**src/rtl/fnv_pkg.sv**
```systemverilog
// fnv_pkg: shared constants and types for the FNV hash stream engine.
//   FNV32_BASIS/FNV32_PRIME, FNV64_BASIS/FNV64_PRIME : standard FNV offset basis and prime.
//   fnv_state_e : engine FSM states (ABSORB, DONE).
//   fnv_basis()/fnv_prime() : pick the 64-bit-wide constant for a digest width.
package fnv_pkg;

   localparam logic [31:0] FNV32_BASIS = 32'h811C_9DC5;
   localparam logic [31:0] FNV32_PRIME = 32'h0100_0193;
   localparam logic [63:0] FNV64_BASIS = 64'hCBF2_9CE4_8422_2325;
   localparam logic [63:0] FNV64_PRIME = 64'h0000_0100_0000_01B3;

   typedef enum logic {
      ABSORB = 1'b0,
      DONE   = 1'b1
   } fnv_state_e;

   // Constants are returned zero-extended to 64 bits; callers truncate to HASH_W.
   function automatic logic [63:0] fnv_basis(input int width);
      return (width == 64) ? FNV64_BASIS : {32'h0, FNV32_BASIS};
   endfunction

   function automatic logic [63:0] fnv_prime(input int width);
      return (width == 64) ? FNV64_PRIME : {32'h0, FNV32_PRIME};
   endfunction

endpackage

```
**src/rtl/fnv_round.sv**
```systemverilog
// fnv_round: combinational single-octet FNV step.
//   VARIANT=0 (FNV-1a): hash_next = (hash ^ octet) * PRIME
//   VARIANT=1 (FNV-1) : hash_next = (hash * PRIME) ^ octet
// The product is kept modulo 2^HASH_W; the octet is zero-extended for the xor.
// Ports:
//   hash      in  HASH_W  current hash state
//   octet     in  8       message byte
//   hash_next out HASH_W  hash after absorbing octet
module fnv_round
   import fnv_pkg::*;
#(
   parameter int HASH_W  = 32,
   parameter int VARIANT = 0
) (
   input  logic [HASH_W-1:0] hash,
   input  logic [7:0]        octet,
   output logic [HASH_W-1:0] hash_next
);

   localparam logic [63:0]       PRIME_64 = fnv_prime(HASH_W);
   localparam logic [HASH_W-1:0] PRIME    = PRIME_64[HASH_W-1:0];

   logic [HASH_W-1:0] octet_ext;
   assign octet_ext = {{(HASH_W-8){1'b0}}, octet};

   // Assignment context is HASH_W wide, so the multiply truncates to the modulus.
   generate
      if (VARIANT == 0) begin : g_fnv1a
         assign hash_next = (hash ^ octet_ext) * PRIME;
      end else if (VARIANT == 1) begin : g_fnv1
         assign hash_next = (hash * PRIME) ^ octet_ext;
      end else begin : g_bad_variant
         $error("fnv_round: VARIANT must be 0 or 1");
         assign hash_next = hash;
      end
   endgenerate

endmodule

```
**src/rtl/fnv_hash_stream.sv**
```systemverilog
// fnv_hash_stream: byte-streaming FNV-1/FNV-1a hash engine, 32- or 64-bit digest.
// Absorbs one octet per clock over in_valid/in_ready until in_last, then presents
// the digest on out_valid/out_ready and re-seeds to the basis on the handshake.
// Optional feature macro: FNV_BYTE_COUNT_EN adds a saturating byte counter and
// the out_count port; the hash path is identical either way.
// Ports:
//   clk        in   1        clock
//   reset      in   1        synchronous, active-high
//   in_valid   in   1        in_data/in_last valid
//   in_ready   out  1        byte accepted this cycle (ABSORB)
//   in_data    in   8        message octet
//   in_last    in   1        octet ends the message
//   out_valid  out  1        out_hash holds a finished digest (DONE)
//   out_ready  in   1        consumer takes the digest
//   out_hash   out  HASH_W   digest (register output)
//   out_count  out  COUNT_W  message byte count (FNV_BYTE_COUNT_EN only)
module fnv_hash_stream
   import fnv_pkg::*;
#(
   parameter int HASH_W  = 32,
   parameter int VARIANT = 0,
   parameter int COUNT_W = 16
) (
   input  logic              clk,
   input  logic              reset,
   input  logic              in_valid,
   output logic              in_ready,
   input  logic [7:0]        in_data,
   input  logic              in_last,
   output logic              out_valid,
   input  logic              out_ready,
   output logic [HASH_W-1:0] out_hash
`ifdef FNV_BYTE_COUNT_EN
   ,
   output logic [COUNT_W-1:0] out_count
`endif
);

   generate
      if (HASH_W != 32 && HASH_W != 64) begin : g_bad_width
         $error("fnv_hash_stream: HASH_W must be 32 or 64");
      end
      if (COUNT_W < 1) begin : g_bad_count_w
         $error("fnv_hash_stream: COUNT_W must be at least 1");
      end
   endgenerate

   localparam logic [63:0]       BASIS_64 = fnv_basis(HASH_W);
   localparam logic [HASH_W-1:0] BASIS    = BASIS_64[HASH_W-1:0];

   fnv_state_e        state;
   logic [HASH_W-1:0] hash_q;
   logic [HASH_W-1:0] hash_next;
   logic              in_ready_q;
   logic              out_valid_q;

   fnv_round #(
      .HASH_W (HASH_W),
      .VARIANT(VARIANT)
   ) u_round (
      .hash     (hash_q),
      .octet    (in_data),
      .hash_next(hash_next)
   );

   // Handshake flags are registered copies of the state. They are masked while
   // reset is asserted so neither side sees a handshake in the reset cycle,
   // even before the first edge has cleared the registers.
   assign in_ready  = in_ready_q & ~reset;
   assign out_valid = out_valid_q & ~reset;
   assign out_hash  = hash_q;

   always_ff @(posedge clk) begin
      if (reset) begin
         state       <= ABSORB;
         hash_q      <= BASIS;
         in_ready_q  <= 1'b1;
         out_valid_q <= 1'b0;
      end else begin
         case (state)
            ABSORB: begin
               if (in_valid && in_ready_q) begin
                  hash_q <= hash_next;
                  if (in_last) begin
                     state       <= DONE;
                     in_ready_q  <= 1'b0;
                     out_valid_q <= 1'b1;
                  end
               end
            end
            DONE: begin
               // Digest leaves and the engine re-seeds on the same edge.
               if (out_ready) begin
                  state       <= ABSORB;
                  hash_q      <= BASIS;
                  in_ready_q  <= 1'b1;
                  out_valid_q <= 1'b0;
               end
            end
            default: begin
               state       <= ABSORB;
               hash_q      <= BASIS;
               in_ready_q  <= 1'b1;
               out_valid_q <= 1'b0;
            end
         endcase
      end
   end

`ifdef FNV_BYTE_COUNT_EN
   logic [COUNT_W-1:0] count_q;

   // Counts accepts in ABSORB, saturating at all-ones; held through DONE and
   // cleared together with the re-seed.
   always_ff @(posedge clk) begin
      if (reset) begin
         count_q <= '0;
      end else if (state == ABSORB) begin
         if (in_valid && in_ready_q && (count_q != {COUNT_W{1'b1}}))
            count_q <= count_q + 1'b1;
      end else if (out_ready) begin
         count_q <= '0;
      end
   end

   assign out_count = count_q;
`endif

endmodule

```
**config.mk**
```make
export PLATFORM = ihp-sg13g2
export DESIGN_NAME = fnv_hash_stream
export DESIGN_NICKNAME = d
export VERILOG_FILES = /design/src/rtl/fnv_pkg.sv /design/src/rtl/fnv_round.sv /design/src/rtl/fnv_hash_stream.sv
export SDC_FILE = /design/constraint.sdc
export NUM_CORES = 1
export LEC_CHECK = 0
export ABC_AREA = 0
export ABC_CLOCK_PERIOD_IN_PS = 4200
export BUFFER_PORTS_ARGS = -buffer_cell sg13g2_buf_2
export CAP_MARGIN = 0
export CORE_AREA = 17 17 191 366
export DETAILED_ROUTE_END_ITERATION = 8
export DIE_AREA = 0 0 208 383
export PLACE_DENSITY = 0.4
export REMOVE_ABC_BUFFERS = 1
export SETUP_SLACK_MARGIN = 0.15
export SYNTH_ARGS = -nofsm -noshare
export SYNTH_HDL_FRONTEND = slang
export SYNTH_HIERARCHICAL = 1
export SYNTH_SLANG_ARGS = --single-unit
```
**constraint.sdc**
```tcl
create_clock -name clk -period 4.2 [get_ports clk]
set_clock_uncertainty 0.2 [all_clocks]
set_input_delay 0.21 -clock clk [delete_from_list [all_inputs] [get_ports clk]]
set_output_delay 0.21 -clock clk [all_outputs]
set_load 0.01 [all_outputs]
```
; After elaboration in Yosys (flattened, before gate mapping)
; Index checks and enable logic that the tools add are counted.
[op_classes]
mul = 1
eq_ne = 3
n_mux = 15
bitwise = 5
reduce_logical = 3
[ops]
columns = op, count
row1 = $mux W32, 2
row2 = $pmux W32 S2, 1
row3 = $mul A32 B25 Y32 const B, 1
row4 = $xor A32 B8 Y32, 1
row5 = $mux W1, 9
row6 = $ne A2 B2 Y1 const B, 3
row7 = $pmux W1 S2, 3
row8 = $reduce_and A3 Y1, 1
row9 = $and A1 B1 Y1, 2
row10 = $not A1 Y1, 2
row11 = $reduce_and A2 Y1, 1
row12 = $logic_and A1 B1 Y1, 1
[word_totals]
regBits = 35
inputBits = 13
output_inout_bits = 34
word_cells = 31

; Depth between registers and ports, before layout
; Gate-level depths: netlist of run 1.
[logic_depth]
depth_word = 4
depth_mapped = 23
depth_no_buf = 21

; Cells and area by module
; The synthesis of run 1 kept the hierarchy.
[modules_own_cells]
columns = module, n_inst, cells_per_inst, area_per_inst_um2, seq_area_each_um2
row1 = fnv_round, 1, 1154, 11807.0, 0.0
row2 = fnv_hash_stream, 1, 157, 3006.5, 1714.6

; Worst setup path after synthesis of run 1
; OpenSTA, ideal clock, no wires.
[synth_path]
path_type = register -> register
startpoint = reg hash_q[12] (netlist: out_hash[12])
endpoint = reg hash_q[31] (netlist: out_hash[31])
setup_time_ps = 119
arrival_time_ps = 3063
required_ps = 3881
setup_slack_ps = 818
stages_incl_launch_ff = 22
path_buffers = 1
period_less_slack_ps = 3382
cell_sequence = dfrbpq_1 -> buf_2 -> xnor2_1 -> xnor2_1 -> mux2_1 -> a221oi_1 -> inv_1 -> a21o_1 -> nand2_1 -> xor2_1 -> xnor2_1 -> nor4_1 -> nand3_1 -> and4_1 -> o21ai_1 -> nand3_1 -> a221oi_1 -> o21ai_1 -> xnor2_1 -> inv_1 -> o21ai_1 -> a21o_1
[synth_via]
elab_chain_len = 4
[synth_lines]
columns = element, line
row1 = start: declaration, fnv_hash_stream.sv:52  ; logic [HASH_W-1:0] hash_q;
row2 = start signal: assignment, fnv_hash_stream.sv:83  ; hash_q <= hash_next;
row3 = $xor A32 B8 Y32, fnv_round.sv:29  ; assign hash_next = (hash ^ octet_ext) * PRIME;
row4 = $mul A32 B25 Y32, fnv_round.sv:29
row5 = via hash_next[31], fnv_hash_stream.sv:53  ; logic [HASH_W-1:0] hash_next;
row6 = $mux W32, fnv_hash_stream.sv:82  ; if (in_valid && in_ready_q) begin
row7 = $pmux W32 S2, fnv_hash_stream.sv:80  ; case (state)
; The timed path passes the listed nets, and every way through them passes these cells. The select of a mux whose other input is x is not followed.
; A chain may end at the register's enable or synchronous reset.

; Worst setup path in the final report of run 1
[layout_path]
startpoint = reg hash_q[1] (netlist: out_hash[1])
endpoint = reg hash_q[31] (netlist: out_hash[31])
; Same word-level chain as after synthesis.

==> results of run 1 <==
==> state kept, by name (all words and copies together) (netlist names) <==
name         cells
out_valid_q      1
out_hash        32
state            1
in_ready_q       1
==> cells in the final DEF, fill, tap and decap left out, types with 22 or more instances in the layout <==
cell type,instances
sg13g2_a21o_1,43
sg13g2_a21oi_1,86
sg13g2_a221oi_1,23
sg13g2_a22oi_1,30
sg13g2_buf_1,147
sg13g2_buf_2,83
sg13g2_dfrbpq_1,32
sg13g2_inv_1,64
sg13g2_nand2_1,115
sg13g2_nand2b_1,53
sg13g2_nand3_1,71
sg13g2_nor2_1,105
sg13g2_nor2b_1,22
sg13g2_nor3_1,30
sg13g2_o21ai_1,163
sg13g2_tiehi,35
sg13g2_xnor2_1,207
sg13g2_xor2_1,66
==> what timing repair did <==
action / CTS / global route
pin swaps: 5 / 42
resized for setup: 1 / 32
setup buffers: 5 / 51
endpoints found under the hold margin: 0 / 0
endpoints found under the setup margin: 5 / 7
hold buffers: 0 / 0
==> per-stage QoR <==
step	hold WS [ps]	util	instance area, um^2	std cells	setup TNS [ps]
after CTS	44.5	0.271	16200	1460	0
after detailed placement	103	0.263	15700	1441	-303
after global placement	96.2	0.263	15700	1441	-252
final	91.6	0.282	16800	1511	0
after floorplan	62.8	-	14200	1253	0
after global routing	66.5	0.282	16800	1511	0
==> tightest hold or removal path, stage by stage <==
cell	delay [ps]
sg13g2_buf_2	60
sg13g2_inv_1	50
sg13g2_nor3_2	50
sg13g2_a21oi_1	40
==> cell type report <==
type	instances	area, um^2
Fill cell	4336	42800
Multi-Input combinational cell	1122	11900
Clock buffer	9	408
Clock inverter	5	27.2
Timing Repair Buffer	244	2090
Tie cell	35	254
Inverter	61	336
Sequential cell	35	1720
==> metal layers <==
layer   share of wire  global-route usage
Metal4          0.084            0.000107
Metal3           0.31              0.0846
Metal2           0.61               0.233
Metal5        0.00017                   0
==> synth_stat cells (19+ instances only) <==
master,count,area share
sg13g2_a221oi_1,23,0.023
sg13g2_a21oi_1,87,0.053
sg13g2_xnor2_1,207,0.20
sg13g2_dfrbpq_1,35,0.12
sg13g2_o21ai_1,163,0.10
sg13g2_or2_1,19,0.012
sg13g2_nand3_1,71,0.043
sg13g2_nor2_1,110,0.054
sg13g2_xor2_1,66,0.065
sg13g2_and2_1,20,0.012
sg13g2_buf_1,70,0.034
sg13g2_inv_1,60,0.022
sg13g2_a22oi_1,30,0.022
sg13g2_nand2b_1,53,0.032
sg13g2_a21o_1,43,0.037
sg13g2_nor2b_1,22,0.013
sg13g2_nand2_1,116,0.057
sg13g2_nor3_1,33,0.020
==> worst min path at each step <==
stage                      startpoint           to  slack, ps  cells past startpoint
after floorplan                 reset        state         60                      1
after global placement     in_ready_q   in_ready_q        100                      2
after detailed placement  out_valid_q  out_valid_q        100                      1
after CTS                     in_last   in_ready_q         40                      4
after global routing          in_last        state         70                      4
final                         in_last   in_ready_q         90                      4
==> cell families after synthesis <==
family          count (synthesis)  share of synthesized area
flops                          35                      0.116
buf+inv                       153                     0.0835
mux                            12                     0.0147
xor+xnor                      273                      0.268
simple gates                  490                      0.283
other cells                     1                   0.000490
compound gates                347                      0.235
==> flow_summary.rst, run 1 <==
.. list-table::
   :header-rows: 1

   * - Metric
     - Value
   * - Number of top-level design ports
     - between 40 and 50
   * - Gr usage total
     - 0.0760
   * - Maximum number of pins on one net before global-route repair
     - 9
   * - Floorplan die area
     - approximately 0.08 mm^2
   * - Maximum clock path buffer count
     - 2
   * - Syn avg cell area
     - roughly 11 um^2
   * - Core area
     - 0.0596 mm^2
   * - Critical path class
     - reg -> reg
   * - Series of cell instances along the critical path
     - xnor2_1 > buf_2 > buf_2 > nor3_1 > o21ai_1 > a21oi_1 > nor4_2 > xnor2_1 > a21oi_1 > o21ai_1 > mux2_1 > a221oi_1 > nand3_1 > and4_1 > o21ai_1 > nand3_1 > buf_4 > a221oi_1 > o21ai_1 > xnor2_1 > inv_1 > o21ai_1 > a21o_1
   * - Proportion of layout cells with a drive suffix above 1
     - 0.0860
   * - Starting density of the core
     - 0.249
   * - Worst-case setup margin in the final layout
     - ~400 ps
   * - Antenna violations before repair
     - 0
   * - Clock Root Buffer
     - sg13g2_buf_16
   * - Post-synthesis sequential area ratio
     - 0.116
   * - Critical path capture point
     - out_hash[31]
   * - Net count of the finished layout
     - about 1500
   * - Fin crit share
     - 0.905
   * - Category of the worst setup path launch point
     - flip-flop
   * - Post-route minimum period
     - 3800 ps
   * - Clock latency of the later-clocked register in the worst-skew pair
     - between 150 and 200 ps
   * - Slew Limit Fails
     - 0
   * - Post-synthesis instance total
     - about 1300
   * - Setup repair after global routing missed its margin
     - no
   * - Max-fanout violation count
     - 0
   * - Routed length per placed instance
     - between 30 and 40 um
   * - Least-Margin Pin Slew
     - roughly 380 ps
   * - Clock tree from TritonCTS
     - built
   * - Final ANT Viol Nets
     - 0
   * - Worst Path Required
     - 4060 ps
   * - Total CTS buffers
     - 9
   * - Tap cell count
     - 0
   * - DRC Markers
     - 0
   * - Critical path launch point
     - out_hash[1]
   * - Final wirelength
     - 46200 um
   * - Antenna diodes
     - 0
   * - Total overflow reported by the global router
     - 0
   * - Synth warn
     - 4
   * - Total number of clock tree sinks
     - 35
   * - Max-cap check violation count
     - 0
   * - Achievable frequency
     - between 200 and 300 MHz
   * - Crit-path slowest cell
     - sg13g2_xnor2_1
   * - R2r setup slk
     - 400 ps
   * - Post-synthesis register bit count
     - 35
   * - Hold Fails Final Rpt
     - 0
   * - Crit Reg-Reg Endpoint
     - out_hash[31]
   * - Cell area after synthesis
     - ~0.015 mm^2
   * - Crit path capture type
     - flip-flop
   * - Number of global-route vias before repair
     - between 8000 and 9000
   * - Violation count after the first detailed-routing iteration
     - around 790
   * - Reg2reg start
     - out_hash[1]
   * - Post-DR vias/cell
     - ~6.5
   * - Depth of the worst register-to-register path
     - 23
   * - Rows
     - 91
   * - Horiz. Die Dim
     - between 200 and 250 um
   * - Outcome
     - complete, no violations
   * - Critical path peak fanout
     - 7
   * - Number of distinct library cells after synthesis
     - 34
   * - Die Y-Extent
     - between 300 and 400 um
   * - Routed length on Metal2
     - between 20000 and 30000 um
   * - Data arrival time of the critical path
     - roughly 3700 ps
   * - Remaining max-slew budget at the tightest pin
     - 0.847
   * - Port Buf Inserts
     - 46
   * - Detailed-route via count
     - 9765
   * - Cell occurring most often along the worst timing path
     - sg13g2_o21ai_1
   * - Maximum level of the CTS H-tree
     - 3
   * - Post-Place Setup Slack
     - -172 ps
   * - Final setup vio count
     - 0
   * - Pre-Repair DR Iteration Count
     - 5
   * - Sum of Metal4 wire segment lengths after detailed routing
     - 3860 um
   * - First-pass GRT wire length
     - 66400 um
   * - Buffering stage count on the worst path with inverters included
     - 4
   * - CP peak stage delay
     - around 230 ps
   * - Final weighted congestion of routability-driven global placement
     - ~0.47
   * - Clock-pin slew reported for the worst setup and hold paths after clock tree synthesis
     - about 20 ps
   * - Category of cells accounting for the largest share of critical-path delay
     - compound AO/OA/AOI/OAI gates
   * - Number of stages on the worst setup path
     - 23
   * - Top_reg_cell synth
     - sg13g2_dfrbpq_1
   * - Metal3 routed WL
     - ~14000 um
   * - Class of the tightest hold or removal check
     - in -> reg
   * - Detailed Place HPWL
     - between 30000 and 40000 um
   * - Area Overhead vs Synth
     - 13.3%
Power of run 1 is not shown: default switching activity piles up to over one toggle a cycle in this logic, so the estimate is an artifact.
==> run 2, diff against run 1 <==
--- a/config.mk
+++ b/config.mk
@@ -5,14 +5,14 @@
 export SDC_FILE = /design/constraint.sdc
 export NUM_CORES = 1
 export LEC_CHECK = 0
-export ABC_AREA = 0
 export ABC_CLOCK_PERIOD_IN_PS = 4200
 export BUFFER_PORTS_ARGS = -buffer_cell sg13g2_buf_2
 export CAP_MARGIN = 0
 export CORE_AREA = 17 17 191 366
 export DETAILED_ROUTE_END_ITERATION = 8
 export DIE_AREA = 0 0 208 383
-export PLACE_DENSITY = 0.4
+export GPL_TIMING_DRIVEN = 0
+export PLACE_DENSITY = 0.42
 export REMOVE_ABC_BUFFERS = 1
 export SETUP_SLACK_MARGIN = 0.15
 export SYNTH_ARGS = -nofsm -noshare
==> flow_summary.rst, run 2 (synthesized netlist as in run 1, its figures left out) <==
.. list-table::
   :header-rows: 1

   * - Metric
     - Value
   * - Outcome
     - complete, no violations
   * - Number of global-route vias before repair
     - 8755
   * - Clock-pin slew reported for the worst setup and hold paths after clock tree synthesis
     - ~20 ps
   * - Floorplan die area
     - between 0.07 and 0.08 mm^2
   * - Net count of the finished layout
     - around 1600
   * - Number of flip-flops in the largest register
     - 32
   * - Leading cell types in the layout, fill and taps excluded
     - 207 x sg13g2_xnor2_1, 163 x sg13g2_o21ai_1, 139 x sg13g2_buf_1
   * - Crit path capture type
     - flip-flop
   * - Routed length on Metal2
     - between 20000 and 30000 um
   * - CP peak stage delay
     - approximately 200 ps
   * - Clock tree from TritonCTS
     - built
   * - Critical path class
     - reg -> reg
   * - Clock latency of the later-clocked register in the worst-skew pair
     - 180 ps
   * - Post-route minimum period
     - about 3900 ps
   * - Proportion of layout cells with a drive suffix above 1
     - 0.117
   * - Least-Margin Pin Slew
     - 302 ps
   * - Maximum clock path buffer count
     - 2
   * - Pre-Repair DR Iteration Count
     - 4
   * - Sum of Metal4 wire segment lengths after detailed routing
     - 3330 um
   * - Total CTS buffers
     - 9
   * - Total number of clock tree sinks
     - 35
   * - Data arrival time of the critical path
     - ~3800 ps
   * - Buffering stage count on the worst path with inverters included
     - 7
   * - Maximum number of pins on one net before global-route repair
     - 9
   * - Max-cap check violation count
     - 0
   * - Detailed Place HPWL
     - about 37000 um
   * - Detailed-route via count
     - between 9000 and 10000
   * - Final setup vio count
     - 0
   * - Antenna diodes
     - 0
   * - Final weighted congestion of routability-driven global placement
     - 0.470
   * - Class of the tightest hold or removal check
     - in -> reg
   * - Final ANT Viol Nets
     - 0
   * - Layout Cell Area excl Fill
     - between 0.015 and 0.02 mm^2
   * - Die Y-Extent
     - approximately 380 um
   * - Max-fanout violation count
     - 0
   * - DRC Markers
     - 0
   * - Total negative slack
     - 0 ps
   * - Routed length per placed instance
     - 29.6 um
   * - Tap cell count
     - 0
   * - Slew Limit Fails
     - 0
   * - Post-placement cell area
     - between 0.015 and 0.02 mm^2
   * - Maximum level of the CTS H-tree
     - 3
   * - Category of the worst setup path launch point
     - flip-flop
   * - Rows
     - 91
   * - Final wirelength
     - approximately 46000 um
   * - Post-DR vias/cell
     - about 6.3
   * - Horiz. Die Dim
     - about 210 um
   * - Fin crit share
     - 0.928
   * - Violation count after the first detailed-routing iteration
     - between 600 and 700
   * - Core area
     - between 0.05 and 0.06 mm^2
   * - Starting density of the core
     - 0.249
   * - Antenna violations before repair
     - 0
   * - Number of buffers inserted for hold repair after clock tree synthesis
     - 0
   * - Achievable frequency
     - 257 MHz
   * - First-pass GRT wire length
     - 65300 um
   * - Port Buf Inserts
     - between 40 and 50
   * - Hold Fails Final Rpt
     - 0
   * - Worst Path Required
     - 4060 ps
   * - Remaining max-slew budget at the tightest pin
     - 0.880
   * - Crit-path slowest cell
     - sg13g2_dfrbpq_2
   * - Most common cell after layout, fill and taps aside
     - sg13g2_xnor2_1
   * - Setup repair after global routing missed its margin
     - yes
   * - Area Overhead vs Synth
     - 17.6%
   * - Total overflow reported by the global router
     - 0
   * - Metal3 routed WL
     - approximately 15000 um
   * - Category of cells accounting for the largest share of critical-path delay
     - compound AO/OA/AOI/OAI gates
   * - Critical path peak fanout
     - 8
   * - Gr usage total
     - 0.0737
   * - Clock Root Buffer
     - sg13g2_buf_16
   * - Number of top-level design ports
     - 47
run 2: final cells by class:
class	instances	area, um^2
sequential	35	1720
timing repair buffer	274	2660
multi-input combinational	1122	12000
tie	35	254
clock inverter	5	27.2
fill	4252	42200
clock buffer	9	408
inverter	61	372
run 2: through the flow:
step	hold slack, ps	setup slack [ps]	std cells	utilization
after floorplan	62.8	297	1253	-
after global routing	53.2	67.4	1541	0.292
after detailed placement	106	-1010	1416	0.259
after global placement	97.8	-1490	1299	0.245
final	88.8	303	1541	0.292
after CTS	45.1	156	1470	0.273
run 2: path summary, 6_finish.rpt:
path          startpoint           end  slack (ps)  cells after the start
max          out_hash[3]  out_hash[31]         300                     26
min              in_last    in_ready_q          90                      4
max reg2reg  out_hash[3]  out_hash[31]         300                     26
min reg2reg  out_valid_q   out_valid_q         110                      1
run 2: timing repair:
item,CTS,global route
setup buffers,40,71
endpoints found under the setup margin,16,8
pin swaps,28,69
resized for setup,36,111
cloned,0,0
endpoints found under the hold margin,0,0
run 2: worst register-to-register path: cells and delay by family (launching register included):
family	cells	stage delay [ps]
and+or+nand+nor	4	570
DFF	1	200
AOI/OAI and AO/OA	9	1190
muxes	1	190
buffers and inverters	7	680
xor gates and xnor gates	5	730
run 2: per-layer routing:
metal | vias to the layer above | GRT usage | part of all wire
Metal1 | 4885 | - | -
Metal2 | 4483 | 0.213 | 0.60
Metal3 | 339 | 0.0866 | 0.33
Metal4 | 0 | 0.00780 | 0.073
Metal5 | - | 0 | 0
Power of run 2 is left out for the same reason.
==> run 3, diff against run 2 <==
==> constraint.sdc (replaced) <==
create_clock -name clk -period 4.2 [get_ports clk]
set_clock_uncertainty 0.2 [all_clocks]
set_input_delay 0.42 -clock clk [delete_from_list [all_inputs] [get_ports clk]]
set_output_delay 0.42 -clock clk [all_outputs]
set_load 0.01 [all_outputs]
==> flow_summary.rst, run 3 (synthesized netlist as in run 1, its figures left out) <==
.. list-table::
   :header-rows: 1

   * - Metric
     - Value
   * - Outcome
     - complete, no violations
   * - Crit path capture type
     - flip-flop
   * - Critical path peak fanout
     - 5
   * - Detailed Place HPWL
     - 36700 um
   * - Leading cell types in the layout, fill and taps excluded
     - 207 x sg13g2_xnor2_1, 163 x sg13g2_o21ai_1, 145 x sg13g2_buf_1
   * - Number of top-level design ports
     - between 40 and 50
   * - Slew Limit Fails
     - 0
   * - Highest-utilization routing layer at the global route stage
     - Metal2
   * - WHS Endpoint
     - out_valid_q
   * - Clock latency of the later-clocked register in the worst-skew pair
     - approximately 180 ps
   * - Worst Min Path Start
     - out_valid_q
   * - Worst Hold Depth
     - 1
   * - Final weighted congestion of routability-driven global placement
     - ~0.47
   * - Pre-Repair DR Iteration Count
     - 5
   * - Least-Margin Pin Slew
     - slightly above 300 ps
   * - Port Buf Inserts
     - 46
   * - Metal2 Track Usage GR
     - 0.213
   * - Metal4 global-route usage
     - 0.00668
   * - Final ANT Viol Nets
     - 0
   * - Tap cell count
     - 0
   * - Final wirelength
     - roughly 45000 um
   * - Number of flip-flops in the largest register
     - 32
   * - Remaining max-slew budget at the tightest pin
     - 0.877
   * - DRC Markers
     - 0
   * - Routed length per placed instance
     - approximately 29 um
   * - Post-DR vias/cell
     - around 6.3
   * - Number of global-route vias before repair
     - around 8700
   * - Fin crit share
     - 0.951
   * - Post-route minimum period
     - 4000 ps
   * - Antenna diodes
     - 0
   * - Worst-case setup margin in the final layout
     - roughly 200 ps
   * - Clock tree from TritonCTS
     - built
   * - Sum of Metal4 wire segment lengths after detailed routing
     - approximately 2700 um
   * - Cell occurring most often along the worst timing path
     - sg13g2_o21ai_1
   * - Achievable frequency
     - between 200 and 300 MHz
   * - Net count of the finished layout
     - between 1500 and 2000
   * - R2r setup slk
     - about 270 ps
   * - Floorplan die area
     - roughly 0.080 mm^2
   * - Buffering stage count on the worst path with inverters included
     - 9
   * - Total CTS buffers
     - 9
   * - Post-Place Setup Slack
     - -1220 ps
   * - Starting density of the core
     - 0.249
   * - Gr usage total
     - 0.0735
   * - Detailed-route via count
     - a little under 10000
   * - Crit Reg-Reg Endpoint
     - out_hash[30]
   * - Maximum level of the CTS H-tree
     - 3
   * - Final setup vio count
     - 0
   * - Clock-pin slew reported for the worst setup and hold paths after clock tree synthesis
     - around 20 ps
   * - Metal3 routed WL
     - between 15000 and 20000 um
   * - Global routing Metal3 resource utilization
     - 0.0866
   * - Total overflow reported by the global router
     - 0
   * - Die Y-Extent
     - 383 um
   * - Max-fanout violation count
     - 0
   * - Depth of the worst register-to-register path
     - 27
   * - CP peak stage delay
     - ~190 ps
   * - First-pass GRT wire length
     - about 65000 um
   * - Category of cells accounting for the largest share of critical-path delay
     - compound AO/OA/AOI/OAI gates
   * - Antenna violations before repair
     - 0
   * - Most common cell after layout, fill and taps aside
     - sg13g2_xnor2_1
   * - Count of fill cells added during filler insertion
     - between 4000 and 5000
   * - Routed length on Metal2
     - ~28000 um
   * - Crit-path slowest cell
     - sg13g2_nand3_1
   * - Core area
     - roughly 0.06 mm^2
   * - Maximum clock path buffer count
     - 2
   * - Maximum number of pins on one net before global-route repair
     - 9
   * - Clock Root Buffer
     - sg13g2_buf_16
   * - Area Overhead vs Synth
     - 17.8%
   * - Reg2reg start
     - out_hash[1]
   * - Hold Fails Final Rpt
     - 0
   * - Worst Path Required
     - between 4000 and 5000 ps
   * - Total number of clock tree sinks
     - 35
   * - Category of the worst setup path launch point
     - input pin
   * - Number of buffers inserted for hold repair after clock tree synthesis
     - 0
   * - Rows
     - 91
   * - Violation count after the first detailed-routing iteration
     - 615
   * - Setup repair after global routing missed its margin
     - yes
   * - Proportion of layout cells with a drive suffix above 1
     - 0.112
   * - Class of the tightest hold or removal check
     - reg -> reg
   * - Critical path class
     - in -> reg
   * - Horiz. Die Dim
     - ~210 um
   * - Max-cap check violation count
     - 0
   * - Data arrival time of the critical path
     - a little under 4000 ps
==> run 3: changes by cell type in the layout (fill, tap and decap cells not counted), sizes merged <==
cell  previous run  this run
buf            283       286
==> run 3: routing by layer <==
layer,vias up,part of all wire
Metal1,4893,-
Metal2,4529,0.61
Metal3,333,0.33
Metal4,5,0.059
Metal5,-,0.00066
==> run 3: layout make-up <==
| type | instances | area (um^2) | area share |
|---|---|---|---|
| Tie cell | 35 | 254 | 0.0146 |
| Clock buffer | 9 | 408 | 0.0234 |
| Inverter | 61 | 372 | 0.0213 |
| Sequential cell | 35 | 1720 | 0.0984 |
| Timing Repair Buffer | 277 | 2700 | 0.155 |
| Multi-Input combinational cell | 1122 | 12000 | 0.686 |
| Clock inverter | 5 | 27.2 | 0.00156 |
==> run 3: stage by stage <==
step                setup TNS [ps]  area, um^2   util  hold slack [ps]  instances
floorplan                        0       14200      -             81.2       1253
global placement            -18340       14600  0.245             97.8       1299
detailed placement           -9370       15400  0.259              106       1416
CTS                              0       16300  0.273              113       1466
global route                     0       17400  0.293              124       1544
finish                           0       17400  0.293              108       1544
==> run 3: worst max path at each step <==
stage	end	depth (start not counted)	startpoint	slack, ps
CTS	out_hash[31]	23	out_hash[13]	150
finish	out_hash[30]	28	in_data[0]	200
global route	out_hash[31]	27	in_data[0]	40
detailed placement	out_hash[31]	25	in_data[0]	-1220
global placement	out_hash[31]	21	in_data[6]	-1700
floorplan	out_hash[31]	20	in_data[6]	140
==> run 3: what timing repair did <==
item | in CTS | in global routing
setup endpoints to repair | 16 | 8
pin swaps | 28 | 63
setup buffers | 36 | 78
gates resized for setup | 40 | 101
Power of run 3 is left out for the same reason.
